--- src/rtl/vga_pkg.sv ---
// Shared types and helpers for the VGA scan-out engine.
package vga_pkg;

  localparam int RGB_W = 12;

  // One complete raster description; porches and sync widths are in
  // clocks (horizontal) or lines (vertical).
  typedef struct packed {
    int h_active;
    int h_fp;
    int h_sync;
    int h_bp;
    int v_active;
    int v_fp;
    int v_sync;
    int v_bp;
  } vga_timing_t;

  localparam vga_timing_t VGA_640X480 = '{
    h_active: 640, h_fp: 16, h_sync: 96, h_bp: 48,
    v_active: 480, v_fp: 10, v_sync: 2,  v_bp: 33
  };

  // Per-pixel flags carried alongside the RAM read latency.
  typedef struct packed {
    logic act;  // pixel inside the visible area
    logic hs;   // horizontal sync asserted (polarity applied at the pin)
    logic vs;   // vertical sync asserted
    logic fs;   // pixel (0,0)
  } stage_t;

  function automatic int h_total(vga_timing_t t);
    return t.h_active + t.h_fp + t.h_sync + t.h_bp;
  endfunction

  function automatic int v_total(vga_timing_t t);
    return t.v_active + t.v_fp + t.v_sync + t.v_bp;
  endfunction

endpackage

--- src/rtl/vga_timing.sv ---
// Raster counters and stage-0 flags (active, sync windows, frame start).
// Also exposes the next counter values so the address register can be
// loaded in step with the counters.
module vga_timing
  import vga_pkg::*;
#(
  parameter vga_timing_t T  = VGA_640X480,
  parameter int          HW = $clog2(h_total(T)),
  parameter int          VW = $clog2(v_total(T))
) (
  input  logic          clk_i,
  input  logic          srst_n_i,   // low = reset or scan-out disabled
  output logic [HW-1:0] h_o,
  output logic [VW-1:0] v_o,
  output logic [HW-1:0] h_nxt_o,
  output logic [VW-1:0] v_nxt_o,
  output logic          act_o,
  output logic          act_nxt_o,
  output logic          hs_o,
  output logic          vs_o,
  output logic          fs_o
);

  localparam int H_ACT  = T.h_active;
  localparam int V_ACT  = T.v_active;
  localparam int HS_BEG = T.h_active + T.h_fp;
  localparam int HS_END = T.h_active + T.h_fp + T.h_sync;
  localparam int VS_BEG = T.v_active + T.v_fp;
  localparam int VS_END = T.v_active + T.v_fp + T.v_sync;
  localparam logic [HW-1:0] H_LAST = HW'(h_total(T) - 1);
  localparam logic [VW-1:0] V_LAST = VW'(v_total(T) - 1);

  logic [HW-1:0] h_q, h_d;
  logic [VW-1:0] v_q, v_d;

  function automatic logic in_win(int x, int lo, int hi);
    return (x >= lo) && (x < hi);
  endfunction

  // Advance one pixel; the last pixel of the last line wraps straight to (0,0).
  always_comb begin
    h_d = h_q + 1'b1;
    v_d = v_q;
    if (h_q == H_LAST) begin
      h_d = '0;
      v_d = (v_q == V_LAST) ? '0 : v_q + 1'b1;
    end
  end

  // Counter registers; clearing parks the raster at (0,0).
  always_ff @(posedge clk_i) begin
    if (!srst_n_i) begin
      h_q <= '0;
      v_q <= '0;
    end else begin
      h_q <= h_d;
      v_q <= v_d;
    end
  end

  assign h_o       = h_q;
  assign v_o       = v_q;
  assign h_nxt_o   = h_d;
  assign v_nxt_o   = v_d;
  assign act_o     = (int'(h_q) < H_ACT) && (int'(v_q) < V_ACT);
  assign act_nxt_o = (int'(h_d) < H_ACT) && (int'(v_d) < V_ACT);
  assign hs_o      = in_win(int'(h_q), HS_BEG, HS_END);
  assign vs_o      = in_win(int'(v_q), VS_BEG, VS_END);
  assign fs_o      = (h_q == '0) && (v_q == '0);

endmodule

--- src/rtl/vga_scanout.sv ---
// VGA scan-out: incremental framebuffer address generation, flag pipeline
// matching the RAM read latency, and registered RGB/sync/blank pins.
module vga_scanout
  import vga_pkg::*;
#(
  parameter int H_ACTIVE    = 640,
  parameter int H_FP        = 16,
  parameter int H_SYNC      = 96,
  parameter int H_BP        = 48,
  parameter int V_ACTIVE    = 480,
  parameter int V_FP        = 10,
  parameter int V_SYNC      = 2,
  parameter int V_BP        = 33,
  parameter bit HS_POL      = 1'b0,
  parameter bit VS_POL      = 1'b0,
  parameter int SCALE_SHIFT = 2,
  parameter int ADDR_W      = 15,
  parameter int RAM_LAT     = 2
) (
  input  logic              clock,
  input  logic              reset_n,
  input  logic              enable,
  output logic [ADDR_W-1:0] address,
  input  logic [RGB_W-1:0]  q,
  output logic [3:0]        VGA_R,
  output logic [3:0]        VGA_G,
  output logic [3:0]        VGA_B,
  output logic              VGA_HS,
  output logic              VGA_VS,
  output logic              blank,
  output logic              frame_start
);

  localparam vga_timing_t TIM = '{
    h_active: H_ACTIVE, h_fp: H_FP, h_sync: H_SYNC, h_bp: H_BP,
    v_active: V_ACTIVE, v_fp: V_FP, v_sync: V_SYNC, v_bp: V_BP
  };
  localparam int HT = h_total(TIM);
  localparam int VT = v_total(TIM);
  localparam int HW = (HT > 2) ? $clog2(HT) : 1;
  localparam int VW = (VT > 2) ? $clog2(VT) : 1;

  // Low-res framebuffer geometry.
  localparam int FB_W_I = H_ACTIVE >> SCALE_SHIFT;
  localparam int FB_H_I = V_ACTIVE >> SCALE_SHIFT;
  localparam logic [ADDR_W-1:0] FB_W   = ADDR_W'(FB_W_I);
  localparam logic [VW-1:0]     V_MASK = VW'((1 << SCALE_SHIFT) - 1);
  // Lines at or beyond this one never advance row_base, which keeps it
  // at or below the start of the last framebuffer row.
  localparam int ROW_STOP = (FB_H_I - 1) << SCALE_SHIFT;

  if (longint'(FB_W_I) * longint'(FB_H_I) > (longint'(1) << ADDR_W)) begin : g_bad_addr_w
    $error("vga_scanout: framebuffer does not fit in ADDR_W address bits");
  end
  if (RAM_LAT < 1 || RAM_LAT > 4) begin : g_bad_lat
    $error("vga_scanout: RAM_LAT must be 1..4");
  end

  // Disable is a synchronous reset of the whole engine.
  logic clr_n;
  assign clr_n = reset_n & enable;

  logic [HW-1:0] h_cnt, h_nxt;
  logic [VW-1:0] v_cnt, v_nxt;
  logic          act0, act_nxt, hs0, vs0, fs0;

  vga_timing #(
    .T  (TIM),
    .HW (HW),
    .VW (VW)
  ) u_timing (
    .clk_i     (clock),
    .srst_n_i  (clr_n),
    .h_o       (h_cnt),
    .v_o       (v_cnt),
    .h_nxt_o   (h_nxt),
    .v_nxt_o   (v_nxt),
    .act_o     (act0),
    .act_nxt_o (act_nxt),
    .hs_o      (hs0),
    .vs_o      (vs0),
    .fs_o      (fs0)
  );

  // ---------------- address generation ----------------
  logic [ADDR_W-1:0] row_base_q, row_base_d;
  logic [ADDR_W-1:0] address_q, address_d;
  logic              row_done;

  // Last active pixel of the final replicated copy of a framebuffer row.
  assign row_done = (int'(h_cnt) == H_ACTIVE - 1) &&
                    ((v_cnt & V_MASK) == V_MASK) &&
                    (int'(v_cnt) < ROW_STOP);

  // Next row base and next address, computed from the next raster position
  // so the registered address lines up with the stage-0 counters.
  always_comb begin
    row_base_d = row_base_q;
    if (h_nxt == '0 && v_nxt == '0) begin
      row_base_d = '0;
    end else if (row_done) begin
      row_base_d = row_base_q + FB_W;
    end
    address_d = act_nxt ? row_base_d + ADDR_W'(h_nxt >> SCALE_SHIFT) : '0;
  end

  // Row base and read address registers.
  always_ff @(posedge clock) begin
    if (!clr_n) begin
      row_base_q <= '0;
      address_q  <= '0;
    end else begin
      row_base_q <= row_base_d;
      address_q  <= address_d;
    end
  end

  assign address = address_q;

  // ---------------- latency alignment ----------------
  // src is the flag set one clock before the output register, i.e. the
  // stage whose pixel data is on q right now.
  stage_t s0, src;
  assign s0 = '{act: act0, hs: hs0, vs: vs0, fs: fs0};

  if (RAM_LAT == 1) begin : g_nopipe
    assign src = s0;
  end else begin : g_pipe
    stage_t [RAM_LAT-1:1] pipe_q;

    // Shift the stage-0 flags toward the output register.
    always_ff @(posedge clock) begin
      if (!clr_n) begin
        pipe_q <= '0;
      end else begin
        pipe_q[1] <= s0;
        for (int i = 2; i < RAM_LAT; i++) pipe_q[i] <= pipe_q[i-1];
      end
    end

    assign src = pipe_q[RAM_LAT-1];
  end

  logic [RGB_W-1:0] rgb_q;
  logic             hs_q, vs_q, blank_q, fs_q;

  // Pin registers: RGB gated by the aligned active flag, syncs at pin polarity.
  always_ff @(posedge clock) begin
    if (!clr_n) begin
      rgb_q   <= '0;
      hs_q    <= ~HS_POL;
      vs_q    <= ~VS_POL;
      blank_q <= 1'b1;
      fs_q    <= 1'b0;
    end else begin
      rgb_q   <= src.act ? q : '0;
      hs_q    <= src.hs ? HS_POL : ~HS_POL;
      vs_q    <= src.vs ? VS_POL : ~VS_POL;
      blank_q <= ~src.act;
      fs_q    <= src.fs;
    end
  end

  assign VGA_R       = rgb_q[11:8];
  assign VGA_G       = rgb_q[7:4];
  assign VGA_B       = rgb_q[3:0];
  assign VGA_HS      = hs_q;
  assign VGA_VS      = vs_q;
  assign blank       = blank_q;
  assign frame_start = fs_q;

endmodule

--- config.mk ---
export PLATFORM = ihp-sg13g2
export DESIGN_NAME = vga_scanout
export DESIGN_NICKNAME = d
export VERILOG_FILES = /design/src/rtl/vga_pkg.sv /design/src/rtl/vga_timing.sv /design/src/rtl/vga_scanout.sv
export SDC_FILE = /design/constraint.sdc
export NUM_CORES = 1
export LEC_CHECK = 0
export BUFFER_PORTS_ARGS = -buffer_cell sg13g2_buf_4
export CAP_MARGIN = 40
export CORE_ASPECT_RATIO = 2
export CORE_MARGIN = 20
export CORE_UTILIZATION = 30
export DETAILED_ROUTE_END_ITERATION = 10
export GPL_ROUTABILITY_DRIVEN = 0
export PLACE_DENSITY = 0.47
export SLEW_MARGIN = 10
export SYNTH_ARGS = -nofsm -noshare
export SYNTH_HDL_FRONTEND = slang
export SYNTH_SLANG_ARGS = --single-unit
--- constraint.sdc ---
create_clock -name clock -period 2.51 [get_ports clock]
set_clock_uncertainty 0.2 [all_clocks]
set_input_delay 0.502 -clock clock [delete_from_list [all_inputs] [get_ports clock]]
set_output_delay 0.502 -clock clock [all_outputs]
set_load 0.02 [all_outputs]
--- ihp-sg13g2_excerpts/config.mk ---
# Some lines of ihp-sg13g2/config.mk
# The design's config.mk overrides what is set with ?=.
export DONT_USE_CELLS += \
sg13g2_lgcp_1 \
sg13g2_sighold \
sg13g2_slgcp_1 \
sg13g2_dfrbp_2
export MIN_ROUTING_LAYER    ?= Metal2
export MAX_ROUTING_LAYER    ?= Metal5
--- ihp-sg13g2_excerpts/tech.lef ---
# Some lines of ihp-sg13g2/lef/sg13g2_tech.lef
LAYER Metal1
  TYPE ROUTING ;
  DIRECTION HORIZONTAL ;
  PITCH 0.42 ;
  WIDTH 0.16 ;
END Metal1
LAYER Metal2
  TYPE ROUTING ;
  DIRECTION VERTICAL ;
  PITCH 0.48 ;
  WIDTH 0.20 ;
END Metal2
LAYER Metal3
  TYPE ROUTING ;
  DIRECTION HORIZONTAL ;
  PITCH 0.42 ;
  WIDTH 0.20 ;
END Metal3
LAYER Metal4
  TYPE ROUTING ;
  DIRECTION VERTICAL ;
  PITCH 0.48 ;
  WIDTH 0.20 ;
END Metal4
LAYER Metal5
  TYPE ROUTING ;
  DIRECTION HORIZONTAL ;
  PITCH 0.42 ;
  WIDTH 0.20 ;
END Metal5
# Some lines of ihp-sg13g2/lef/sg13g2_stdcell.lef
SITE CoreSite
  CLASS CORE ;
  SIZE 0.48 BY 3.78 ;
END CoreSite
--- ihp-sg13g2_excerpts/setRC.tcl ---
# Some lines of ihp-sg13g2/setRC.tcl
# kohm/um and pF/um, for estimates until the routed wires are extracted.
set_layer_rc -layer Metal2 -resistance 2.53519E-03 -capacitance 1.69121E-04
set_layer_rc -layer Metal3 -resistance 1.54329E-03 -capacitance 1.82832E-04
set_layer_rc -layer Metal4 -resistance 6.31424E-04 -capacitance 1.66454E-04
set_layer_rc -layer Metal5 -resistance 6.84051E-04 -capacitance 8.57431E-05
set_wire_rc -signal -resistance 2.07259E-03 -capacitance 1.73072E-04
set_wire_rc -clock -resistance 2.48603E-03 -capacitance 1.44812E-04
--- ihp-sg13g2_excerpts/cells.lib ---
/* An excerpt, not the whole library; the values are those that the flow read. It holds, for a
   selection of cell families, the type with the most instances after synthesis of the first run. It
   also covers part of the worst setup path after layout of the first run. Some of that path's arcs
   have their delay table, in full. The other tables are samples, cut to their first index points.
   Other cells, attributes and tables are omitted. */
/* ihp-sg13g2/lib/sg13g2_stdcell_typ_1p20V_25C.lib */
library (sg13g2_stdcell_typ_1p20V_25C) {
  delay_model : table_lookup;
  capacitive_load_unit (1,pf);
  leakage_power_unit : "1pW";
  time_unit : "1ns";
  voltage_unit : "1V";
  nom_temperature : 25;
  nom_voltage : 1.2;
  operating_conditions (sg13g2_stdcell_typ_1p20V_25C) {
    process : 1;
    temperature : 25;
    voltage : 1.2;
  }
  power_lut_template (POWER_7x7ds1) {
    variable_1 : input_transition_time;
    variable_2 : total_output_net_capacitance;
  }
  lu_table_template (TIMING_DELAY_7x7ds1) {
    variable_1 : input_net_transition;
    variable_2 : total_output_net_capacitance;
  }
  power_lut_template (passive_POWER_7x1ds1) {
    variable_1 : input_transition_time;
  }
  cell (sg13g2_and2_1) {
    area : 9.072;
    cell_leakage_power : 137.61;
    pin (X) {
      direction : "output";
      function : "(A*B)";
      max_capacitance : 0.3;
      timing () {
        related_pin : "B";
        timing_sense : positive_unate;
        timing_type : combinational;
        cell_fall (TIMING_DELAY_7x7ds1) {
          index_1 ("0.0186, 0.0966, 0.174, 0.3294, 0.6408, 1.263, 2.5074");
          index_2 ("0.001, 0.0234, 0.039, 0.0648, 0.108, 0.18, 0.3");
          values ( \
            "0.0614448, 0.117965, 0.153018, 0.210706, 0.306659, 0.466508, 0.732921", \
            "0.0973659, 0.155017, 0.190214, 0.247848, 0.344, 0.503835, 0.770086", \
            "0.120862, 0.179861, 0.215178, 0.272913, 0.36892, 0.528953, 0.795142", \
            "0.154212, 0.216689, 0.252002, 0.309939, 0.406068, 0.566132, 0.832455", \
            "0.199945, 0.269128, 0.304506, 0.362277, 0.458214, 0.618285, 0.88465", \
            "0.256306, 0.336777, 0.373573, 0.431159, 0.526749, 0.68673, 0.952606", \
            "0.325908, 0.424188, 0.463893, 0.524454, 0.62005, 0.77953, 1.04597" \
          );
        }
      }
    }
    pin (A) {
      direction : "input";
      capacitance : 0.00254256;
    }
    pin (B) {
      direction : "input";
      capacitance : 0.00253612;
    }
  }
  cell (sg13g2_dfrbpq_1) {
    area : 48.9888;
    cell_leakage_power : 510.516;
    pin (Q) {
      direction : "output";
      function : "IQ";
      max_capacitance : 0.3;
    }
    pin (CLK) {
      direction : "input";
      capacitance : 0.00276968;
      internal_power () {
        rise_power (passive_POWER_7x1ds1) {
          index_1 ("0.0186, 0.0966, 0.174");
          values ( \
            "0.0110468, 0.0106605, 0.0106869" \
          );
        }
      }
    }
    pin (D) {
      direction : "input";
      capacitance : 0.00141962;
    }
    pin (RESET_B) {
      direction : "input";
      capacitance : 0.00508666;
    }
    ff (IQ,IQN) {
      clear : "RESET_B'";
      clocked_on : "CLK";
      next_state : "D";
    }
  }
  cell (sg13g2_nor2_1) {
    area : 7.2576;
    cell_leakage_power : 82.9235;
    pin (Y) {
      direction : "output";
      function : "!(A+B)";
      max_capacitance : 0.3;
      internal_power () {
        related_pin : "B";
        rise_power (POWER_7x7ds1) {
          index_1 ("0.0186, 0.0966");
          index_2 ("0.001, 0.0234, 0.039");
          values ( \
            "0.00214703, 0.00254861, 0.00255102", \
            "0.00206685, 0.00230515, 0.00233929" \
          );
        }
      }
    }
    pin (A) {
      direction : "input";
      capacitance : 0.00304068;
    }
    pin (B) {
      direction : "input";
      capacitance : 0.00291906;
    }
  }
  cell (sg13g2_nor2_2) {
    area : 10.8864;
    pin (Y) {
      direction : "output";
      function : "!(A+B)";
      max_capacitance : 0.3;
      timing () {
        related_pin : "A";
        timing_sense : negative_unate;
        timing_type : combinational;
        cell_fall (TIMING_DELAY_7x7ds1) {
          index_1 ("0.0186, 0.0966, 0.174, 0.3294, 0.6408, 1.263, 2.5074");
          index_2 ("0.001, 0.0234, 0.039, 0.0648, 0.108, 0.18, 0.3");
          values ( \
            "0.0236448, 0.0508169, 0.0683908, 0.097183, 0.145152, 0.224997, 0.357875", \
            "0.0488899, 0.091966, 0.11369, 0.145627, 0.195128, 0.275196, 0.407952", \
            "0.0630889, 0.119788, 0.147083, 0.184969, 0.24015, 0.323685, 0.457255", \
            "0.0821447, 0.160538, 0.196736, 0.246165, 0.313683, 0.409898, 0.552432", \
            "0.107761, 0.21851, 0.269656, 0.336558, 0.427792, 0.549322, 0.718819", \
            "0.140389, 0.295625, 0.369342, 0.466302, 0.592059, 0.759088, 0.979223", \
            "0.180284, 0.392225, 0.497334, 0.637543, 0.821696, 1.05597, 1.36156" \
          );
        }
      }
    }
    pin (A) {
      direction : "input";
      capacitance : 0.00580332;
    }
    pin (B) {
      direction : "input";
      capacitance : 0.00560432;
    }
  }
}
Word-level counts from Yosys, hierarchy flattened
Cells that the tools add are included.
{"block": "word_totals", "mem_bits_ro": 0, "reg_bits": 70, "output_inout_bits": 31, "mem_bits_rw": 0, "latchBits": 0, "mem_count": 0, "inputBits": 15, "elab_cells": 53}
{"block": "op_classes", "n_mul": 0, "n_lt_le_gt_ge": 9, "n_bitwise": 2, "add_sub_neg": 4, "shifts": 0, "mux": 7, "reduce_logical": 14, "eq_ne": 4, "div": 0}
{"operator": "$logic_not 10->1", "count": 4}
{"operator": "$lt 10x9->1 const B", "count": 4}
{"operator": "$eq 10x10->1 const B", "count": 3}
{"operator": "$lt 10x10->1 const B", "count": 3}
{"operator": "$mux 10", "count": 3}
{"operator": "$mux 15", "count": 2}
{"operator": "$add 10x1->10 const B", "count": 2}
{"operator": "$add 15x8->15", "count": 1}
{"operator": "$add 15x8->15 const B", "count": 1}
{"operator": "$ge 10x10->1 const B", "count": 1}
{"operator": "$ge 10x9->1 const B", "count": 1}
{"operator": "$logic_and 1x1->1", "count": 8}
{"operator": "$reduce_and 2->1", "count": 2}
{"operator": "$eq 2x2->1 const B", "count": 1}
{"operator": "$mux 1", "count": 2}
{"operator": "$and 1x1->1", "count": 1}
{"operator": "$not 1->1", "count": 1}

Longest topological paths before layout
Gate-level depths: netlist of the first run.
{"block": "depth", "depth_word": 7, "ltp_mapped": 13, "mapped_depth_nobuf": 9}

Hierarchy
Synthesis of the first run repeated with hierarchy kept, for this count alone.
{"block": "unflattened", "cells_unflattened": 416, "hier_area_um2": 6822.0}
{"module": "vga_scanout", "cells_each": 262, "area_each_um2": 4450.6, "seq_area_each_um2": 2449.4, "n_inst": 1}
{"module": "vga_timing", "cells_each": 154, "area_each_um2": 2371.4, "seq_area_each_um2": 979.8, "n_inst": 1}

Least setup slack after synthesis of the first run
No wires, ideal clock.
{"block": "synth_path", "path_kind": "register to register", "startpoint": "register u_timing.h_q[3], in the netlist u_timing.h_o[3]", "endpoint": "register address_q[10], in the netlist address[10]", "path_stages_with_launch": 14, "t_arrival_ps": 1757, "synth_period_minus_slack_ps": 2075, "setup_time_ps": 118, "t_required_ps": 2192, "n_path_buf": 4, "setup_slack_ps": 435, "cell_sequence": "dfrbpq_1 -> buf_16 -> nand4_1 -> buf_4 -> nor4_2 -> and3_1 -> buf_8 -> nand3_1 -> a221oi_1 -> buf_4 -> nor3_2 -> o21ai_1 -> a21oi_1 -> mux2_1"}
{"block": "synth_via", "elab_chain_len": 6, "elab_cells_between_ends": 17, "cone_classes": "add/sub (2); order compare (2); eq/ne (2); mux (4); reduce/logical (7)"}
{"item": "from (decl)", "line": "vga_timing.sv:33", "rtl": "logic [HW-1:0] h_q, h_d;"}
{"item": "from (signal assigned)", "line": "vga_timing.sv:53", "rtl": "h_q <= '0;"}
{"item": "from (signal assigned)", "line": "vga_timing.sv:56", "rtl": "h_q <= h_d;"}
{"item": "$add 10x1->10 (tied with other cells)", "line": "vga_timing.sv:42", "rtl": "h_d = h_q + 1'b1;"}
{"item": "$mux 10 or $logic_and 1x1->1 (tied branches)", "line": "vga_timing.sv:44, vga_scanout.sv:91"}
{"item": "$logic_not 10->1 or $logic_and 1x1->1 (tied branches)", "line": "vga_scanout.sv:99, vga_scanout.sv:92"}
{"item": "$logic_and 1x1->1 or $mux 15 (tied branches)", "line": "vga_scanout.sv:99, vga_scanout.sv:101"}
{"item": "$mux 15", "line": "vga_scanout.sv:99", "rtl": "if (h_nxt == '0 && v_nxt == '0) begin"}
{"item": "$add 15x8->15", "line": "vga_scanout.sv:104", "rtl": "address_d = act_nxt ? row_base_d + ADDR_W'(h_nxt >> SCALE_SHIFT) : '0;"}
{"item": "to (signal assigned)", "line": "vga_scanout.sv:114", "rtl": "address_q <= address_d;"}
{"item": "to (decl)", "line": "vga_scanout.sv:87", "rtl": "logic [ADDR_W-1:0] address_q, address_d;"}
Parallel ways exist; a longest one is shown, timed or not.
A chain may end at the register's enable or synchronous reset.

Final worst setup path of the first run
{"block": "layout_path", "startpoint": "register u_timing.h_q[0], in the netlist u_timing.h_o[0]", "endpoint": "register address_q[14], in the netlist address[14]"}
The elaborated chain is that of the path after synthesis.

Cells and area after synthesis of the first run, for the excerpt's cell types
{"cell_type": "dfrbpq_1", "count": 70, "total_area_um2": 3429.2}
{"cell_type": "nor2_1", "count": 58, "total_area_um2": 420.9}
{"cell_type": "and2_1", "count": 33, "total_area_um2": 299.4}
{"cell_type": "nor2_2", "count": 1, "total_area_um2": 10.9}
{"cell_type": "types not in the excerpt (31)", "count": 290, "total_area_um2": 3102.4}
{"cell_type": "all cells", "count": 452, "total_area_um2": 7262.8}

Worst setup path after layout of the first run, arc by arc
With extracted wires. A load is pins plus wire; the timer also models wire resistance, so a delay can differ from the table's value at that load.
{"block": "layout_launch", "path_kind": "register to register", "launch_clk_at_ns": 0.2922}
{"cell_type": "dfrbpq_1", "pins": "CLK -> Q", "edge_in_out": "rise -> rise", "input_wire_delay_ns": 0.0000, "in_slew_ns": 0.0278, "fanout": 8, "output_load_pF": 0.0328, "arc_delay_ns": 0.2521, "t_out_ns": 0.5443}
{"cell_type": "nand4_1", "pins": "B -> Y", "edge_in_out": "rise -> fall", "input_wire_delay_ns": 0.0003, "in_slew_ns": 0.1385, "fanout": 2, "output_load_pF": 0.0123, "arc_delay_ns": 0.2034, "t_out_ns": 0.7481}
{"cell_type": "nor4_2", "pins": "C -> Y", "edge_in_out": "fall -> rise", "input_wire_delay_ns": 0.0002, "in_slew_ns": 0.1740, "fanout": 2, "output_load_pF": 0.0111, "arc_delay_ns": 0.1938, "t_out_ns": 0.9420}
{"cell_type": "buf_1", "pins": "A -> X", "edge_in_out": "rise -> rise", "input_wire_delay_ns": 0.0002, "in_slew_ns": 0.1618, "fanout": 6, "output_load_pF": 0.0297, "arc_delay_ns": 0.1849, "t_out_ns": 1.1272}
{"cell_type": "nand4_1", "pins": "C -> Y", "edge_in_out": "rise -> fall", "input_wire_delay_ns": 0.0002, "in_slew_ns": 0.1275, "fanout": 1, "output_load_pF": 0.0033, "arc_delay_ns": 0.1308, "t_out_ns": 1.2582}
{"cell_type": "and2_1", "pins": "B -> X", "edge_in_out": "fall -> fall", "input_wire_delay_ns": 0.0000, "in_slew_ns": 0.0884, "fanout": 1, "output_load_pF": 0.0046, "arc_delay_ns": 0.1029, "t_out_ns": 1.3611}
{"cell_type": "a221oi_1", "pins": "A2 -> Y", "edge_in_out": "fall -> rise", "input_wire_delay_ns": 0.0000, "in_slew_ns": 0.0268, "fanout": 1, "output_load_pF": 0.0144, "arc_delay_ns": 0.2412, "t_out_ns": 1.6024}
{"cell_type": "buf_2", "pins": "A -> X", "edge_in_out": "rise -> rise", "input_wire_delay_ns": 0.0003, "in_slew_ns": 0.2404, "fanout": 7, "output_load_pF": 0.0411, "arc_delay_ns": 0.1974, "t_out_ns": 1.8001}
{"cell_type": "buf_1", "pins": "A -> X", "edge_in_out": "rise -> rise", "input_wire_delay_ns": 0.0010, "in_slew_ns": 0.0963, "fanout": 4, "output_load_pF": 0.0194, "arc_delay_ns": 0.1372, "t_out_ns": 1.9383}
{"cell_type": "nor2_2", "pins": "A -> Y", "edge_in_out": "rise -> fall", "input_wire_delay_ns": 0.0002, "in_slew_ns": 0.0873, "fanout": 4, "output_load_pF": 0.0189, "arc_delay_ns": 0.0786, "t_out_ns": 2.0170}
{"cell_type": "nand3_1", "pins": "A -> Y", "edge_in_out": "fall -> rise", "input_wire_delay_ns": 0.0002, "in_slew_ns": 0.0837, "fanout": 1, "output_load_pF": 0.0042, "arc_delay_ns": 0.0569, "t_out_ns": 2.0741}
{"cell_type": "o21ai_1", "pins": "A2 -> Y", "edge_in_out": "rise -> fall", "input_wire_delay_ns": 0.0000, "in_slew_ns": 0.0493, "fanout": 1, "output_load_pF": 0.0063, "arc_delay_ns": 0.0720, "t_out_ns": 2.1461}
{"cell_type": "mux2_1", "pins": "S -> X", "edge_in_out": "fall -> rise", "input_wire_delay_ns": 0.0001, "in_slew_ns": 0.0900, "fanout": 1, "output_load_pF": 0.0034, "arc_delay_ns": 0.1536, "t_out_ns": 2.2997}
{"block": "layout_capture", "t_arrival_ns": 2.2998, "t_required_ns": 2.4861, "setup_slack_ns": 0.1863}

==> flow_summary.json, run 1 <==
{
  "status": "finished with violations",
  "violations": "max-fanout violations",
  "dr_wl_metal4_um": 394,
  "synth_seq_area_share_pct": 47.2,
  "maxCapViolations": 0,
  "rsz0062_at_grt": "no",
  "dr.pass1.iters": 4,
  "required_ns": 2.49,
  "max_freq_ghz": 0.430,
  "ff2ff_setup_slack_ns": 0.19,
  "leakagePower_nw": 954,
  "critPathLaunchType": "register",
  "ir_drop_v": 0.00537,
  "syn_area_sq_um": 7260,
  "core_area_sq_um": 23600,
  "path_cells": "nand4_1, nor4_2, buf_1, nand4_1, and2_1, a221oi_1, buf_2, buf_1, nor2_2, nand3_1, o21ai_1, mux2_1",
  "synth_top_cell_area_share_pct": 47.2,
  "synthTopCellsByArea": "dfrbpq_1 47%, nor2_1 5.8%, xnor2_1 4.8%",
  "critPathKind": "register to register",
  "routedWlPerCell_um": 24.3,
  "hold_ws_ns": 0.0435,
  "antenna_found_initial": 0,
  "synth_xor_area_share_pct": 7.79,
  "stdcell_count": 588,
  "crit_fanout": 8,
  "port_buffers": 45,
  "synth_simple_gate_area_share_pct": 28.0,
  "drt_iter0_markers": 147,
  "synth_commonest_cells": "70 x dfrbpq_1, 58 x nor2_1, 33 x and2_1",
  "placed_area_sq_um": 8180,
  "ios": 46,
  "yosysUniqueCellTypes": 35,
  "multi_input_area_sq_um": 3220,
  "synth_ff_type": "dfrbpq_1",
  "clkSinkCount": 70,
  "final_util_pct": 38.1,
  "cts_tree": "done",
  "cts.path.max_buffers": 2,
  "wl_metal2_um": 9190,
  "max_stage_delay_ns": 0.25,
  "cp_slowest_cell": "dfrbpq_1",
  "cts-root-buf": "buf_8",
  "fin_area_sq_um": 8990,
  "arrival_ns": 2.30,
  "total_power_mw": 2.93,
  "synth_compound_area_share_pct": 7.69,
  "clk_latency_ns": 0.29,
  "htree_levels": 4,
  "nFillCells": 1528,
  "synth_comb_area_leader": "simple AND/OR/NAND/NOR gates",
  "min-delay-path-class": "register to register",
  "place_ws_ns": 0.141,
  "dp_cells": 561,
  "totalWireLength_um": 14300,
  "grt_pass1_vias": 3298,
  "ant_nets": 0,
  "cts_buffers": 17,
  "vias_per_cell": 5.56,
  "via_count": 3267,
  "drcViolationCount": 0,
  "grt_max_degree": 17,
  "setup_viol": 0,
  "num_antenna_cells": 0,
  "min_period_ns": 2.32,
  "p_per_area_nw_per_um2": 327,
  "grtUsageTotal_pct": 5.30,
  "drive_gt1_share_pct": 12.1,
  "fin_nets": 595,
  "syn2layout_area_growth_pct": 23.7,
  "syn_area_per_cell_sq_um": 16.1,
  "wl_metal3_um": 4700,
  "n_tap_cell": 0,
  "slew_headroom_pct": 87.2,
  "synthMuxAreaShare_pct": 0.749,
  "synth_top_cell_by_area": "dfrbpq_1",
  "clk_pin_slew_ns": 0.03,
  "dieArea_sq_um": 39000,
  "crit_buf_inv": 3,
  "synth_cells": 452,
  "report.final.slew_viol_count": 0,
  "finalCritPeriodShare_pct": 92.6,
  "die_w_um": 150,
  "start_util_pct": 30.8,
  "ctsHoldBuffers": 0,
  "ys_ff_latch": 70,
  "crit_path_end_kind": "register",
  "gr-total-overflow": 0,
  "regArea_sq_um": 3430,
  "drv_fanout": 1,
  "die_h_um": 260,
  "grt_pass1_wl_um": 22600,
  "crit_family": "simple AND/OR/NAND/NOR gates",
  "dp.final_hpwl_um": 11600,
  "ys_warn_count": 1,
  "finalSetupTns_ns": 0,
  "max_slew.worst_pin.slew_ns": 0.322,
  "finalHoldViolations": 0,
  "worst_slack_ns": 0.186,
  "core.rowCount": 57,
  "synth_most_common_cell": "dfrbpq_1"
}
==> routing by layer <==
metal	GRT usage (%)	share of wire, %
Metal2	16.0	64
Metal3	6.15	33
Metal4	0.0687	2.8
Metal5	0	0.014
==> worst paths after layout <==
check | startpoint | end | cells past startpoint
setup / recovery | u_timing.h_o[0] | address[14] | 12
hold / removal | g_pipe.pipe_q[1] | VGA_VS | 1
setup reg to reg | u_timing.h_o[0] | address[14] | 12
hold reg to reg | g_pipe.pipe_q[1] | VGA_VS | 1
==> final cells by class <==
class / count / area share (%)
flip-flops and latches: 70 / 38.2
repair buffers: 84 / 10.5
multi-input cells: 322 / 35.8
clock buffers: 17 / 8.34
inverters: 15 / 0.909
clock inverters: 10 / 0.606
tie cells: 70 / 5.65
==> layout by cell type (no fill, tap or decap), types with 2 or more instances in the layout <==
| master | count |
|---|---|
| dfrbpq_1 | 70 |
| tiehi | 70 |
| nor2_1 | 58 |
| buf_4 | 46 |
| buf_1 | 36 |
| and2_1 | 33 |
| nand2_1 | 29 |
| inv_1 | 25 |
| xnor2_1 | 24 |
| a21oi_1 | 23 |
| o21ai_1 | 18 |
| nand4_1 | 17 |
| nand3_1 | 17 |
| buf_16 | 16 |
| xor2_1 | 15 |
| nor3_1 | 11 |
| nor2b_1 | 11 |
| and3_1 | 8 |
| nand2b_1 | 8 |
| nand3b_1 | 7 |
| a22oi_1 | 7 |
| nor4_1 | 6 |
| or2_1 | 5 |
| or3_1 | 5 |
| a221oi_1 | 5 |
| a21o_1 | 3 |
| mux2_1 | 3 |
| nor3_2 | 2 |
| and4_1 | 2 |
| buf_2 | 2 |
==> sequential cells by signal (all words and copies together), names as in the netlist <==
name and cells:
VGA_HS 1, VGA_VS 1, address 15, blank 1, frame_start 1, g_pipe.pipe_q 4
rgb_q 12, row_base_q 15, u_timing.h_o 10, u_timing.v_o 10
==> report_power, final <==
group	switching, mW	internal [mW]
Combinational	0.0315	0.0206
Clock	0.402	0.964
Sequential	0.00253	1.51
Total	0.437	2.50
==> timing repair <==
| action | CTS | global route |
|---|---|---|
| resized for setup | 0 | 1 |
| setup buffers | 0 | 0 |
| endpoints found under the setup margin | 0 | 2 |
==> cells by family after synthesis <==
family | Yosys count
compound gates | 56
xor+xnor | 39
buf+inv | 59
flops | 70
mux | 3
other cells | 1
simple gates | 224
Power figures use the tool's default switching activity.
==> run 2: changes to the inputs <==
- clock period: 2.51 -> 2.6 ns (I/O delays scaled with it)
==> flow_summary.json, run 2 (synthesis results as in run 1) <==
{
  "dp.final_hpwl_um": 11500,
  "antenna_found_initial": 0,
  "drive_gt1_share_pct": 12.3,
  "grt_max_degree": 17,
  "ant_nets": 0,
  "grt_pass1_wl_um": 21600,
  "syn2layout_area_growth_pct": 23.4,
  "via_count": 3279,
  "finalHoldViolations": 0,
  "min-delay-path-class": "register to register",
  "rsz0062_at_grt": "no",
  "slew_headroom_pct": 85.7,
  "clk_pin_slew_ns": 0.03,
  "cts.path.max_buffers": 2,
  "n_tap_cell": 0,
  "finalSetupTns_ns": 0,
  "finalCritPeriodShare_pct": 90.4,
  "critPathKind": "register to register",
  "hold_ws_ns": 0.0364,
  "p_per_area_nw_per_um2": 317,
  "violations": "max-fanout violations",
  "status": "finished with violations",
  "critPathLaunchType": "register",
  "vias_per_cell": 5.61,
  "maxCapViolations": 0,
  "crit_path_end_kind": "register",
  "min_period_ns": 2.35,
  "cts_tree": "done",
  "setup_viol": 0,
  "core.rowCount": 57,
  "cts_buffers": 17,
  "report.final.slew_viol_count": 0,
  "place_ws_ns": 0.180,
  "max_slew.worst_pin.slew_ns": 0.359,
  "routedWlPerCell_um": 24.4,
  "clk_latency_ns": 0.30,
  "cts-root-buf": "buf_8",
  "die_h_um": 260,
  "crit_fanout": 8,
  "drt_iter0_markers": 173,
  "drcViolationCount": 0,
  "leakagePower_nw": 953,
  "max_freq_ghz": 0.425,
  "totalWireLength_um": 14300,
  "drv_fanout": 1,
  "r2r_cells": 11,
  "gr-total-overflow": 0,
  "wl_metal3_um": 4780,
  "die_w_um": 150,
  "wl_metal2_um": 9140,
  "fin_nets": 592,
  "core_area_sq_um": 23600,
  "ios": 46,
  "htree_levels": 4,
  "start_util_pct": 30.8,
  "final_cell_mix": "70 x dfrbpq_1, 70 x tiehi, 58 x nor2_1, 45 x buf_4, 33 x and2_1",
  "required_ns": 2.54,
  "clkSinkCount": 70,
  "port_buffers": 45,
  "dr_wl_metal4_um": 365,
  "grtUsageTotal_pct": 5.14,
  "ir_drop_v": 0.00454,
  "dr.pass1.iters": 4,
  "grt_pass1_vias": 3035,
  "worst_slack_ns": 0.248,
  "min_path_cells": 1,
  "dieArea_sq_um": 39000,
  "num_antenna_cells": 0,
  "arrival_ns": 2.30
}
## run 2: changes by cell type in the layout (fill, tap and decap cells not counted), sizes merged
cell  delta
buf      -3
## run 2: final cells by class
type,instances,area (sq um)
Clock buffer,17,749
Clock inverter,10,54.4
Fill cell,1523,14600
Inverter,15,81.6
Multi-Input combinational cell,322,3220
Sequential cell,70,3430
Tie cell,70,508
Timing Repair Buffer,81,922
## run 2: where the power goes
part	switching, mW	internal [mW]
registers	0.00136	1.46
logic	0.0324	0.0196
clock network	0.394	0.931
## run 2: path summary, 6_finish.rpt
check	start	slack [ns]	to
worst max-delay path	u_timing.h_o[2]	0.25	address[1]
worst min-delay path	g_pipe.pipe_q[1]	0.04	VGA_VS
worst max register to register	u_timing.h_o[2]	0.25	address[1]
worst min register to register	g_pipe.pipe_q[1]	0.04	VGA_VS
## run 2: metrics by stage
| stage | total power, mW | std cells | cell area (sq um) | util (%) |
|---|---|---|---|---|
| finish | 2.84 | 585 | 8960 | 38.0 |
| detailed placement | 1.53 | 556 | 8140 | 34.5 |
| CTS | 2.87 | 583 | 8940 | 37.9 |
| floorplan | 1.50 | 521 | 7760 | - |
| global placement | 1.52 | 556 | 8140 | 34.5 |
| global route | 2.92 | 585 | 8960 | 38.0 |
## run 2: critical path, cell delays in order (launching register included)
cell and delay, ns:
dfrbpq_1 0.21, nand4_1 0.29, nor4_2 0.21, and3_1 0.24, nand3_1 0.20, a221oi_1 0.21, buf_2 0.16, buf_2 0.15
nor2b_1 0.05, a21oi_1 0.09, xnor2_1 0.08, nor2_1 0.11
## run 2: repair_timing
| action | 4_1_cts | 5_1_grt |
|---|---|---|
| resized for setup | 0 | 1 |
| setup endpoints to repair | 0 | 5 |
| setup buffers | 0 | 2 |
| hold buffers | 0 | 0 |
## run 2: per-layer routing
metal	GRT usage [%]	vias to the layer above	share of wire (%)
Metal2	15.5	1460	64
Metal3	6.03	68	33
Metal1	-	1751	-
Metal5	0	-	0
Metal4	0	0	2.6
